`config.mk`:
```
export PLATFORM = ihp-sg13g2
export DESIGN_NAME = spike_delay_buffer_flat
export DESIGN_NICKNAME = d
export VERILOG_FILES = /design/src/rtl/spike_delay_buffer_pkg.sv /design/src/rtl/spike_delay_buffer_if.sv /design/src/rtl/spike_delay_buffer_channel.sv /design/src/rtl/spike_delay_buffer.sv /design/src/flat_wrapper.sv
export SDC_FILE = /design/constraint.sdc
export NUM_CORES = 1
export LEC_CHECK = 0
export BUFFER_PORTS_ARGS = -buffer_cell sg13g2_buf_2
export CAP_MARGIN = 20
export CORE_MARGIN = 22
export CORE_UTILIZATION = 50
export CTS_BUF_LIST = sg13g2_buf_16
export CTS_CLUSTER_SIZE = 8
export DETAILED_ROUTE_END_ITERATION = 7
export GPL_TIMING_DRIVEN = 0
export PLACE_DENSITY = 0.8
export SYNTH_ARGS = -nofsm -noshare
export SYNTH_HDL_FRONTEND = slang
export SYNTH_HIERARCHICAL = 1
export SYNTH_SLANG_ARGS = --single-unit
```
`constraint.sdc`:
```
create_clock -name clk -period 1.1 [get_ports clk]
set_input_delay 0.055 -clock clk [delete_from_list [all_inputs] [get_ports clk]]
set_output_delay 0.055 -clock clk [all_outputs]
set_load 0.02 [all_outputs]
```
`src/rtl/spike_delay_buffer_pkg.sv`:
```
// snn_pkg: shared constants and helpers for the spiking-network datapath blocks.
package snn_pkg;
    localparam int DELAY_BITS = 3;
    localparam int ACT_CNT_W  = 8;

    function automatic int MAX_DELAY(input int delay_bits);
        return (1 << delay_bits) - 1;
    endfunction
endpackage

```
`src/rtl/spike_delay_buffer_if.sv`:
```
// spike_delay_buffer_if: step strobe, spike and delay inputs, delayed spikes and activity count.
interface spike_delay_buffer_if #(
    parameter int M          = 8,
    parameter int DELAY_BITS = snn_pkg::DELAY_BITS
);
    import snn_pkg::*;
    logic                    enable;
    logic                    clear;
    logic [M-1:0]            input_spikes;
    logic [M*DELAY_BITS-1:0] delays;
    logic [M-1:0]            delayed_spikes;
    logic [ACT_CNT_W-1:0]    activity_count;

    modport master (
        output enable, clear, input_spikes, delays,
        input  delayed_spikes, activity_count
    );
    modport slave (
        input  enable, clear, input_spikes, delays,
        output delayed_spikes, activity_count
    );
endinterface

```
`src/rtl/spike_delay_buffer_channel.sv`:
```
// spike_delay_channel: one spike line's history shift register with a programmable tap.
module spike_delay_channel #(
    parameter int DELAY_BITS = snn_pkg::DELAY_BITS
) (
    input  logic                  clk,
    input  logic                  reset,
    input  logic                  enable,
    input  logic                  clear,
    input  logic                  spike_in,
    input  logic [DELAY_BITS-1:0] delay,
    output logic                  spike_out
);
    import snn_pkg::*;
    localparam int D = MAX_DELAY(DELAY_BITS);

    logic [D-1:0] r_hist;
    logic         r_spike;
    logic [D:0]   w_taps;

    // tap 0 is the live input, tap k is hist[k-1]
    assign w_taps    = {r_hist, spike_in};
    assign spike_out = r_spike;

    always_ff @(posedge clk) begin
        if (reset || clear) begin
            r_hist  <= '0;
            r_spike <= 1'b0;
        end else if (enable) begin
            r_hist  <= w_taps[D-1:0];
            r_spike <= w_taps[delay];
        end
    end
endmodule

```
`src/rtl/spike_delay_buffer.sv`:
```
// spike_delay_buffer: per-channel programmable axonal delay ahead of the LIF neuron.
module spike_delay_buffer #(
    parameter int M          = 8,
    parameter int DELAY_BITS = snn_pkg::DELAY_BITS
) (
    input  logic                 clk,
    input  logic                 reset,
    spike_delay_buffer_if.slave  bus
);
    import snn_pkg::*;

    logic [M-1:0]         w_spikes;
    logic [ACT_CNT_W-1:0] r_cnt;

    for (genvar g = 0; g < M; g++) begin : g_ch
        spike_delay_channel #(.DELAY_BITS(DELAY_BITS)) u_ch (
            .clk       (clk),
            .reset     (reset),
            .enable    (bus.enable),
            .clear     (bus.clear),
            .spike_in  (bus.input_spikes[g]),
            .delay     (bus.delays[g*DELAY_BITS +: DELAY_BITS]),
            .spike_out (w_spikes[g])
        );
    end

    // r_cnt excludes the step now on the outputs; adding it here keeps the count on the same edge
    assign bus.delayed_spikes = w_spikes;
    assign bus.activity_count = (&r_cnt) ? r_cnt : r_cnt + ACT_CNT_W'(|w_spikes);

    always_ff @(posedge clk) begin
        if (reset || bus.clear)
            r_cnt <= '0;
        else if (bus.enable)
            r_cnt <= bus.activity_count;
    end
endmodule

```
`src/flat_wrapper.sv`:
```
// flat-port wrapper written by rule: the top's interface ports become plain ports
module spike_delay_buffer_flat import snn_pkg::*;
#(
    parameter int M          = 8,
    parameter int DELAY_BITS = snn_pkg::DELAY_BITS
)
  (clk, reset, bus_enable, bus_clear, bus_input_spikes, bus_delays, bus_delayed_spikes, bus_activity_count);
  spike_delay_buffer_if #(.M(M), .DELAY_BITS(DELAY_BITS)) bus_i ();
  input  logic clk;
  input  logic reset;
  input wire logic [$bits(bus_i.enable)-1:0] bus_enable;
  input wire logic [$bits(bus_i.clear)-1:0] bus_clear;
  input wire logic [$bits(bus_i.input_spikes)-1:0] bus_input_spikes;
  input wire logic [$bits(bus_i.delays)-1:0] bus_delays;
  output wire logic [$bits(bus_i.delayed_spikes)-1:0] bus_delayed_spikes;
  output wire logic [$bits(bus_i.activity_count)-1:0] bus_activity_count;
  assign bus_i.enable = bus_enable;
  assign bus_i.clear = bus_clear;
  assign bus_i.input_spikes = bus_input_spikes;
  assign bus_i.delays = bus_delays;
  assign bus_delayed_spikes = bus_i.delayed_spikes;
  assign bus_activity_count = bus_i.activity_count;
  spike_delay_buffer #(.M(M), .DELAY_BITS(DELAY_BITS)) u_core (.clk(clk), .reset(reset), .bus(bus_i));
endmodule
```
==> flow_summary.yaml, run 1 <==
flow_run:
  maxCapViolations: 0
clock_tree:
  clockBufferDepth: 2
  clkSinkCount: 72
  cts_hold_buf: 0
  insertion_delay_ns: 0.21
  root_buffer: "buf_16"
  numCtsBuffers: 17
  cts_tree: "built"
  htree_levels: 4
  clk_pin_slew_ns: 0.02
timing:
  fmax_mhz: 784
  setup_ws_ns: -0.175
  clock_skew_ns: 0.00371
  maxSlewHeadroom: 0.925
  hold_violations: 0
  finalSetupViolCount: 12
  fin_setup_tns_ns: -1.23
  drv_fanout: 1
  final.min_clock_period_ns: 1.27
  period_share: 1.16
  worst_pin_slew_ns: 0.187
  final_max_slew_viol_count: 0
  rsz0062_at_grt: "true"
logic_synthesis:
  synthMuxAreaShare: 0.0459
  ys_seq_elements: 72
  synth_seq_area_share: 0.501
  synth-xor-area-share: 0.00412
  synthCells: 435
  dominantRegCellSynth: "dfrbpq_1"
  synth-simple-area-share: 0.235
  syn_area_um2: 7040
  synth_comb_area_leader: "simple AND/OR/NAND/NOR gates"
  ys_types: 28
  synth-compound-area-share: 0.169
  syn_area_per_cell_um2: 16.2
  yosysWarnings: 12
critical_path:
  critPathCapture: "bus_activity_count[4]"
  rr_endpoint: "u_core/r_cnt[4]"
  critPathKind: "flip-flop to output pin"
  ff2ff_setup_slack_ns: -0.12
  crit_fanout: 3
  cp_cell_sequence: "nor4_2 > buf_2 > a21oi_2 > buf_8 > buf_16 > or2_1 > a21o_1 > buf_8"
  crit_top_cell: "buf_8"
  startpoint_type: "flip-flop"
  reg2reg_depth: 10
  cp_top_family: "buffers and inverters"
  cp_num_buf_inv: 4
  worstSetupStartpoint: "u_core/g_ch[0].u_ch/spike_out"
  crit_path_end_kind: "output pin"
  cp_num_cells: 8
  reg2reg_from: "u_core/g_ch[0].u_ch/spike_out"
  worst_path_max_delay_cell: "dfrbpq_2"
  cp.required_ns: 1.04
  crit_arrival_ns: 1.22
  critPathMaxStageDelay_ns: 0.19
placement:
  hpwlAfterDp_um: 9180
  gp_congestion: 0.494
  placed_cell_area_um2: 8120
  dp_cells: 572
  port_buffers: 51
cells_and_area:
  design_area_um2: 9260
  area_delta_synth_final_pct: 31.6
  antenna-diode-count: 0
  instances_no_fill: 620
  nets: 650
  postLayoutCoreUtil: 0.667
  drive_above_1_share: 0.202
grt:
  grt_max_degree: 17
  grt_pass1_wl_um: 20300
  grt_usage: 0.0666
  grt_pass1_vias: 3352
  antenna_found_initial: 0
  grt-ovfl-total: 0
pwr:
  combPwrFrac: 0.054
  swShare: 0.152
  power_density_nw_per_um2: 764
  p_leak_nw: 349
  peakVddDrop_mv: 14.4
  clockPowerShare: 0.439
  power.internal_mw: 6.01
  pwr-share-seq: 0.507
  p_switching_mw: 1.08
  p_total_mw: 7.08
floorplan:
  tapCellCount: 0
  core_um2: 13900
  pin_count: 52
  initial_core_util: 0.507
  dieArea_um2: 26500
  die_x_um: 163
  fp-row-count: 31
  die_h_um: 163
routing:
  antenna_left: 0
  drtPass1Iterations: 4
  vias_per_cell: 5.44
  drc: 0
  wire_per_inst_um: 20.5
  drt_iter0_drc: 135
  metal4_length_um: 192
  route.vias.total: 3374
  metal2Wirelength_um: 7700
  routed_wl_um: 12700
  wl_metal3_um: 4790
outcome:
  status: "complete, but fails checks"
  violations: "fanout limit, setup timing"
min_path:
  hold_path_class: "primary input to flip-flop"
-- final cells by class --
class / instances / area, um^2
timing repair buffer: 97 / 916
sequential: 72 / 3550
fill: 673 / 4630
tie: 72 / 523
inverter: 12 / 65.3
clock inverter: 8 / 43.5
buffer: 19 / 185
multi-input combinational: 323 / 3210
clock buffer: 17 / 771
-- cell usage in the layout (no fill, tap or decap) --
master	netlist	layout
or2_1	11	11
dfrbpq_2	0	12
mux4_1	8	8
tiehi	9	72
nand2b_1	56	56
buf_1	1	36
xnor2_1	2	2
nand3_1	2	2
nor3_1	4	4
and4_1	3	3
nor2_1	1	1
nor4_1	1	1
buf_8	1	5
nor2b_1	33	33
a221oi_1	2	2
nand2_1	62	61
buf_2	17	73
o21ai_1	13	13
a21oi_1	99	97
and2_2	1	2
nand2_2	0	1
inv_1	12	20
buf_16	0	18
dfrbpq_1	72	60
a21o_1	1	1
and3_1	2	2
buf_4	0	1
and2_1	4	3
mux2_1	1	1
a21oi_2	9	11
nor4_2	2	2
nand4_1	6	6
-- metrics by stage --
step / hold slack (ns) / setup slack (ns)
2_1_floorplan: 0.162 / 0.0545
3_5_place_dp: 0.242 / -0.322
5_1_grt: 0.0241 / -0.256
3_3_place_gp: 0.237 / -0.0831
4_1_cts: 0.0117 / -0.186
6_report: 0.0271 / -0.175
-- layer usage --
metal   track usage  up-vias  part of all wire
Metal1            -     1832                 -
Metal2        0.188     1488              0.61
Metal3       0.0902       54              0.38
Metal4            0        0             0.015
Metal5            0        -                 0
-- worst min path at each step --
stage | startpoint | endpoint | slack [ns] | depth (start not counted)
after floorplan | bus_input_spikes[0] | u_core/g_ch[0].u_ch/r_hist[0] | 0.16 | 2
after global placement | bus_input_spikes[2] | u_core/g_ch[2].u_ch/r_hist[0] | 0.24 | 3
after detailed placement | bus_input_spikes[2] | u_core/g_ch[2].u_ch/r_hist[0] | 0.24 | 3
after CTS | bus_input_spikes[5] | u_core/g_ch[5].u_ch/r_hist[0] | 0.01 | 3
after global routing | bus_input_spikes[4] | u_core/g_ch[4].u_ch/r_hist[0] | 0.02 | 3
final | bus_input_spikes[2] | u_core/g_ch[2].u_ch/r_hist[0] | 0.03 | 3
-- sequential cells by signal, summed over array words and instances, names as in the netlist --
name and flops:
u_core/g_ch.u_ch/spike_out 8, u_core/g_ch.u_ch/r_hist 56, u_core/r_cnt 8
-- timing repair --
action	in CTS	in global routing
pin swaps	9	5
resized for setup	23	11
setup buffers	19	6
endpoints found under the setup margin	15	44
-- power by group through the flow --
stage | combinational (mW) | sequential, mW | clock, mW
floorplan | 0.205 | 3.62 | 0
finish | 0.380 | 3.59 | 3.11
global placement | 0.337 | 3.62 | 0
CTS | 0.372 | 3.59 | 3.15
global route | 0.416 | 3.59 | 3.25
detailed placement | 0.355 | 3.62 | 0
-- cell families (layout without fill, tap and decap cells) --
logic type / Yosys count / count (layout)
multiplexers: 9 / 9
buffers and inverters: 31 / 153
AND/OR/NAND/NOR: 188 / 188
other: 9 / 72
XOR/XNOR: 2 / 2
AO/OA/AOI/OAI: 124 / 124
flip-flops: 72 / 72
-- Yosys cell counts, types with 3 or more instances --
master,n,area (um^2)
a21oi_1,99,898
a21oi_2,9,131
and2_1,4,36.3
and4_1,3,43.5
buf_2,17,154
dfrbpq_1,72,3530
inv_1,12,65.3
mux4_1,8,305
nand2_1,62,450
nand2b_1,56,508
nand4_1,6,65.3
nor2b_1,33,299
nor3_1,4,36.3
o21ai_1,13,118
or2_1,11,99.8
tiehi,9,65.3
-- worst register-to-register path: cells and delay by family (launching register included) --
family / cells / stage delay [ns]
buffers and inverters: 6 / 0.48
and+or+nand+nor: 3 / 0.33
DFF: 1 / 0.19
AOI/OAI and AO/OA: 1 / 0.09
No activity file was read; power rests on OpenSTA's default activity.
==> run 2: changes to the inputs <==
- CELL_PAD_IN_SITES_DETAIL_PLACEMENT: default -> 0
- CELL_PAD_IN_SITES_GLOBAL_PLACEMENT: default -> 1
- CORE_UTILIZATION: 50 -> 46
- PLACE_DENSITY: 0.8 -> 0.86
- clock period: 1.1 -> 1.18 ns (I/O delays scaled with it)
==> flow_summary.yaml, run 2 (synthesis results as in run 1) <==
placement:
  hpwlAfterDp_um: 8940
  port_buffers: 51
  gp_congestion: 0.507
  placed_cell_area_um2: 8120
  dp_worst_setup_slack_ns: -0.270
timing:
  period_share: 1.07
  worst_pin_slew_ns: 0.208
  clock_skew_ns: 0.00497
  final.min_clock_period_ns: 1.26
  fin_setup_tns_ns: -0.319
  rsz0062_at_grt: "true"
  fmax_mhz: 796
  finalSetupViolCount: 8
  setup_ws_ns: -0.0768
  drv_fanout: 1
  final_max_slew_viol_count: 0
  hold_violations: 0
  maxSlewHeadroom: 0.917
cells_and_area:
  drive_above_1_share: 0.200
  largest_reg_flops: 56
  nets: 655
  final_common_cell: "a21oi_1"
  area_delta_synth_final_pct: 31.7
  antenna-diode-count: 0
  n_fill_cell: 778
  design_area_um2: 9270
  largest-register: "u_core/g_ch.u_ch/r_hist"
  final_cell_mix: "a21oi_1 (95), buf_2 (73), tiehi (72)"
clock_tree:
  insertion_delay_ns: 0.21
  cts_hold_buf: 0
  clkSinkCount: 72
  root_buffer: "buf_16"
  clk_pin_slew_ns: 0.02
  numCtsBuffers: 17
  clockBufferDepth: 2
  htree_levels: 4
  cts_tree: "built"
grt:
  grt_max_degree: 17
  grt-ovfl-total: 0
  grt_usage: 0.0609
  antenna_found_initial: 0
  grt_pass1_vias: 3344
  grt_pass1_wl_um: 20100
floorplan:
  tapCellCount: 0
  die_x_um: 168
  core_um2: 14900
  fp-row-count: 32
  initial_core_util: 0.472
  pin_count: 52
  dieArea_um2: 28100
  die_h_um: 168
critical_path:
  cp_num_buf_inv: 3
  cp_cell_sequence: "nand4_1 > buf_2 > a21oi_2 > buf_2 > nand2_2 > mux2_1 > buf_8"
  reg2reg_from: "u_core/r_cnt[1]"
  cp.required_ns: 1.12
  cp_top_family: "buffers and inverters"
  crit_top_cell: "buf_2"
  critPathCapture: "bus_activity_count[5]"
  crit_path_end_kind: "output pin"
  crit_fanout: 5
  rr_endpoint: "u_core/r_cnt[6]"
  critPathKind: "flip-flop to output pin"
  cp_num_cells: 7
  worstSetupStartpoint: "u_core/r_cnt[1]"
  ff2ff_setup_slack_ns: -0.02
  startpoint_type: "flip-flop"
  critPathMaxStageDelay_ns: 0.21
  worst_path_max_delay_cell: "dfrbpq_2"
  reg2reg_depth: 8
  crit_arrival_ns: 1.20
min_path:
  hp-start: "bus_input_spikes[0]"
  hold_path_class: "primary input to flip-flop"
pwr:
  power_density_nw_per_um2: 716
  peakVddDrop_mv: 22.3
  p_leak_nw: 409
routing:
  routed_wl_um: 12600
  wire_per_inst_um: 20.1
  drt_iter0_drc: 100
  vias_per_cell: 5.42
  drtPass1Iterations: 4
  drc: 0
  antenna_left: 0
  route.vias.total: 3390
outcome:
  violations: "fanout limit, setup timing"
  status: "complete, but fails checks"
flow_run:
  maxCapViolations: 0
run 2: what timing repair did:
action | 4_1_cts | 5_1_grt
hold endpoints to repair | 0 | 0
setup buffers | 17 | 14
endpoints found under the setup margin | 15 | 21
resized for setup | 17 | 23
pin swaps | 8 | 12
run 2: per-stage QoR:
step                utilization  std cells  hold WS (ns)  total power, mW
floorplan                     -        498         0.166             3.56
global placement          0.533        549         0.242             3.69
detailed placement        0.545        572         0.248             3.70
CTS                       0.614        614       0.00946             6.67
global route              0.621        625        0.0177             6.81
finish                    0.621        625        0.0311             6.63
run 2: worst min path at each step:
| stage | to | slack [ns] | depth (start not counted) |
|---|---|---|---|
| global placement | u_core/g_ch[2].u_ch/r_hist[0] | 0.24 | 3 |
| finish | u_core/g_ch[0].u_ch/r_hist[0] | 0.03 | 3 |
| floorplan | u_core/g_ch[0].u_ch/r_hist[0] | 0.17 | 2 |
| global route | u_core/g_ch[0].u_ch/r_hist[0] | 0.02 | 3 |
| CTS | u_core/g_ch[5].u_ch/r_hist[0] | 0.009 | 3 |
| detailed placement | u_core/g_ch[2].u_ch/r_hist[0] | 0.25 | 3 |
run 2: area by class of cell:
class	instances	area (um^2)	area share
Multi-Input combinational cell	323	3230	0.348
Tie cell	72	523	0.0564
Sequential cell	72	3550	0.383
Buffer	18	176	0.0190
Clock inverter	8	43.5	0.00470
Clock buffer	17	771	0.0832
Timing Repair Buffer	103	916	0.0989
Inverter	12	65.3	0.00705
run 2: per-layer routing:
metal   vias up  routed length [um]  global-route usage  share of wire
Metal1     1845                   -                   -              -
Metal2     1459                7140               0.162           0.57
Metal3       84                5060              0.0897           0.40
Metal4        2                 337            0.000482          0.027
Metal5        -                  12                   0        0.00096
run 2: worst min-delay path, stage by stage:
cell     delay [ns]
buf_2          0.06
nand2_1        0.04
a21oi_1        0.05
run 2: where the power goes:
part | internal (mW) | total, mW | switching (mW)
Combinational | 0.168 | 0.359 | 0.192
Sequential | 3.34 | 3.35 | 0.0100
Clock | 2.09 | 2.93 | 0.831
Total | 5.60 | 6.63 | 1.03
==> run 3: changes to the inputs <==
- ABC_AREA: default -> 1
- PLACE_DENSITY: 0.86 -> 0.87
==> flow_summary.yaml, run 3 <==
critical_path:
  crit_top_cell: "nor2_2"
  ff2ff_setup_slack_ns: 0.09
  crit_fanout: 5
  startpoint_type: "flip-flop"
  cp.required_ns: 1.12
  crit_path_end_kind: "output pin"
  critPathMaxStageDelay_ns: 0.19
  critPathKind: "flip-flop to output pin"
  worstSetupStartpoint: "u_core/g_ch[1].u_ch/spike_out"
  cp_cell_sequence: "nor2_2 > nand2_2 > nor2_2 > nor3_2 > buf_1 > inv_2 > a21oi_1 > inv_1 > buf_2"
  worst_path_max_delay_cell: "dfrbpq_2"
  reg2reg_from: "u_core/g_ch[1].u_ch/spike_out"
  crit_arrival_ns: 1.11
grt:
  grt_max_degree: 17
  grt-ovfl-total: 0
  grt_pass1_wl_um: 19900
  grt_usage: 0.0598
  grt_pass1_vias: 3474
  antenna_found_initial: 0
cells_and_area:
  postLayoutCoreUtil: 0.597
  final_cell_mix: "a21oi_1 (75), o21ai_1 (72), tiehi (72)"
  largest_reg_flops: 56
  drive_above_1_share: 0.287
  nets: 695
  antenna-diode-count: 0
  area_delta_synth_final_pct: 28.5
  register_area_um2: 3550
  n_fill_cell: 883
  largest-register: "u_core/g_ch.u_ch/r_hist"
  multi_input_area_um2: 2980
  final_common_cell: "a21oi_1"
routing:
  antenna_left: 0
  metal2Wirelength_um: 6890
  route.vias.total: 3449
  drtPass1Iterations: 4
  wl_metal3_um: 5370
  vias_per_cell: 5.19
  routed_wl_um: 12500
  wire_per_inst_um: 18.8
  metal4_length_um: 251
  drc: 0
  drt_iter0_drc: 125
timing:
  hold_violations: 0
  maxSlewHeadroom: 0.865
  final.min_clock_period_ns: 1.17
  worst_pin_slew_ns: 0.338
  fmax_mhz: 856
  clock_skew_ns: 0.00457
  period_share: 0.989
  rsz0062_at_grt: "true"
  finalSetupViolCount: 0
  final_max_slew_viol_count: 0
  drv_fanout: 1
floorplan:
  initial_core_util: 0.465
  tapCellCount: 0
  die_x_um: 170
  fp-row-count: 33
  pin_count: 52
  core_um2: 15600
  dieArea_um2: 28800
  die_h_um: 170
logic_synthesis:
  synth_top_area_share: 0.486
  synth_common_cells: "a21oi_1 (75), dfrbpq_1 (72), o21ai_1 (72), nand2_1 (66), inv_1 (41)"
  ys_types: 24
  yosysWarnings: 12
  synth_area_leader_cell: "dfrbpq_1"
  syn_area_um2: 7260
  synth_seq_area_share: 0.486
  synth_area_leaders: "dfrbpq_1 (49%), a21oi_1 (9.4%), o21ai_1 (9.0%)"
  synth_most_common_cell: "a21oi_1"
  synthCells: 495
  syn_area_per_cell_um2: 14.7
  ys_seq_elements: 72
  dominantRegCellSynth: "dfrbpq_1"
pwr:
  clockPowerShare: 0.428
  peakVddDrop_mv: 15.9
  power.internal_mw: 5.70
  power_density_nw_per_um2: 737
  pwr-share-seq: 0.502
  swShare: 0.171
  combPwrFrac: 0.071
  p_switching_mw: 1.18
  p_leak_nw: 445
  p_total_mw: 6.88
clock_tree:
  insertion_delay_ns: 0.21
  clockBufferDepth: 2
  clkSinkCount: 72
  numCtsBuffers: 17
  htree_levels: 4
  clk_pin_slew_ns: 0.02
  root_buffer: "buf_16"
  cts_tree: "built"
placement:
  port_buffers: 51
  gp_congestion: 0.502
  hpwlAfterDp_um: 9600
flow_run:
  maxCapViolations: 0
min_path:
  hold_path_class: "primary input to flip-flop"
  hp-start: "bus_input_spikes[5]"
outcome:
  status: "complete, but fails checks"
  violations: "fanout limit"
run 3: layer usage:
| metal | vias to the layer above | share of wire | global-route usage |
|---|---|---|---|
| Metal1 | 1928 | - | - |
| Metal2 | 1468 | 0.55 | 0.149 |
| Metal3 | 53 | 0.43 | 0.0946 |
| Metal4 | 0 | 0.020 | 0.00206 |
| Metal5 | - | 0 | 0 |
run 3: area by class of cell:
cell class | count | share of cell area
clock inverter | 8 | 0.00467
inverter | 82 | 0.0624
buffer | 9 | 0.0132
tie | 72 | 0.0560
sequential | 72 | 0.380
timing repair buffer | 82 | 0.0820
clock buffer | 17 | 0.0826
multi-input combinational | 323 | 0.319
run 3: cells by family (layout without fill, tap and decap cells):
group / after synthesis / count (layout) / synth area share
AOI/OAI and AO/OA: 157 / 157 / 0.203
xor gates and xnor gates: 1 / 1 / 0.00200
buffers and inverters: 91 / 198 / 0.0967
DFF: 72 / 72 / 0.486
other: 9 / 72 / 0.00899
and+or+nand+nor: 165 / 165 / 0.204
run 3: per-stage QoR:
| step | instances | cell area, um^2 | setup slack [ns] | TNS [ns] | hold WS (ns) |
|---|---|---|---|---|---|
| floorplan | 558 | 7720 | 0.188 | 0 | 0.130 |
| global placement | 609 | 8180 | -0.181 | -0.749 | 0.275 |
| detailed placement | 627 | 8310 | -0.213 | -4.02 | 0.278 |
| CTS | 659 | 9210 | 0.00120 | 0 | 0.0505 |
| global route | 665 | 9330 | -0.0731 | -0.352 | 0.0590 |
| finish | 665 | 9330 | 0.0124 | 0 | 0.0673 |
run 3: path summary, 6_finish.rpt:
| path | endpoint | cells past startpoint |
|---|---|---|
| worst max-delay path | bus_activity_count[2] | 9 |
| worst min-delay path | u_core/g_ch[5].u_ch/r_hist[0] | 3 |
| worst max register to register | u_core/r_cnt[3] | 11 |
| worst min register to register | u_core/g_ch[5].u_ch/r_hist[6] | 2 |
run 3: repair_timing:
item / in CTS / in global routing
setup buffers: 7 / 6
endpoints found under the setup margin: 2 / 21
gates resized for setup: 11 / 12
hold buffers: 0 / 0
pin swaps: 3 / 5
run 3: worst max-delay path, delay by kind of cell, from the launching register on:
| kind | cells | cell delay, ns |
|---|---|---|
| buf+inv | 4 | 0.32 |
| simple gates | 4 | 0.29 |
| compound gates | 1 | 0.11 |
| flops | 1 | 0.19 |
run 3: power groups by stage:
stage                     Sequential [mW]  Clock (mW)  Combinational, mW
after detailed placement             3.47           0              0.468
after floorplan                      3.47           0              0.285
after CTS                            3.45        2.99              0.475
final                                3.45        2.94              0.486
after global routing                 3.45        3.08              0.545
after global placement               3.47           0              0.450
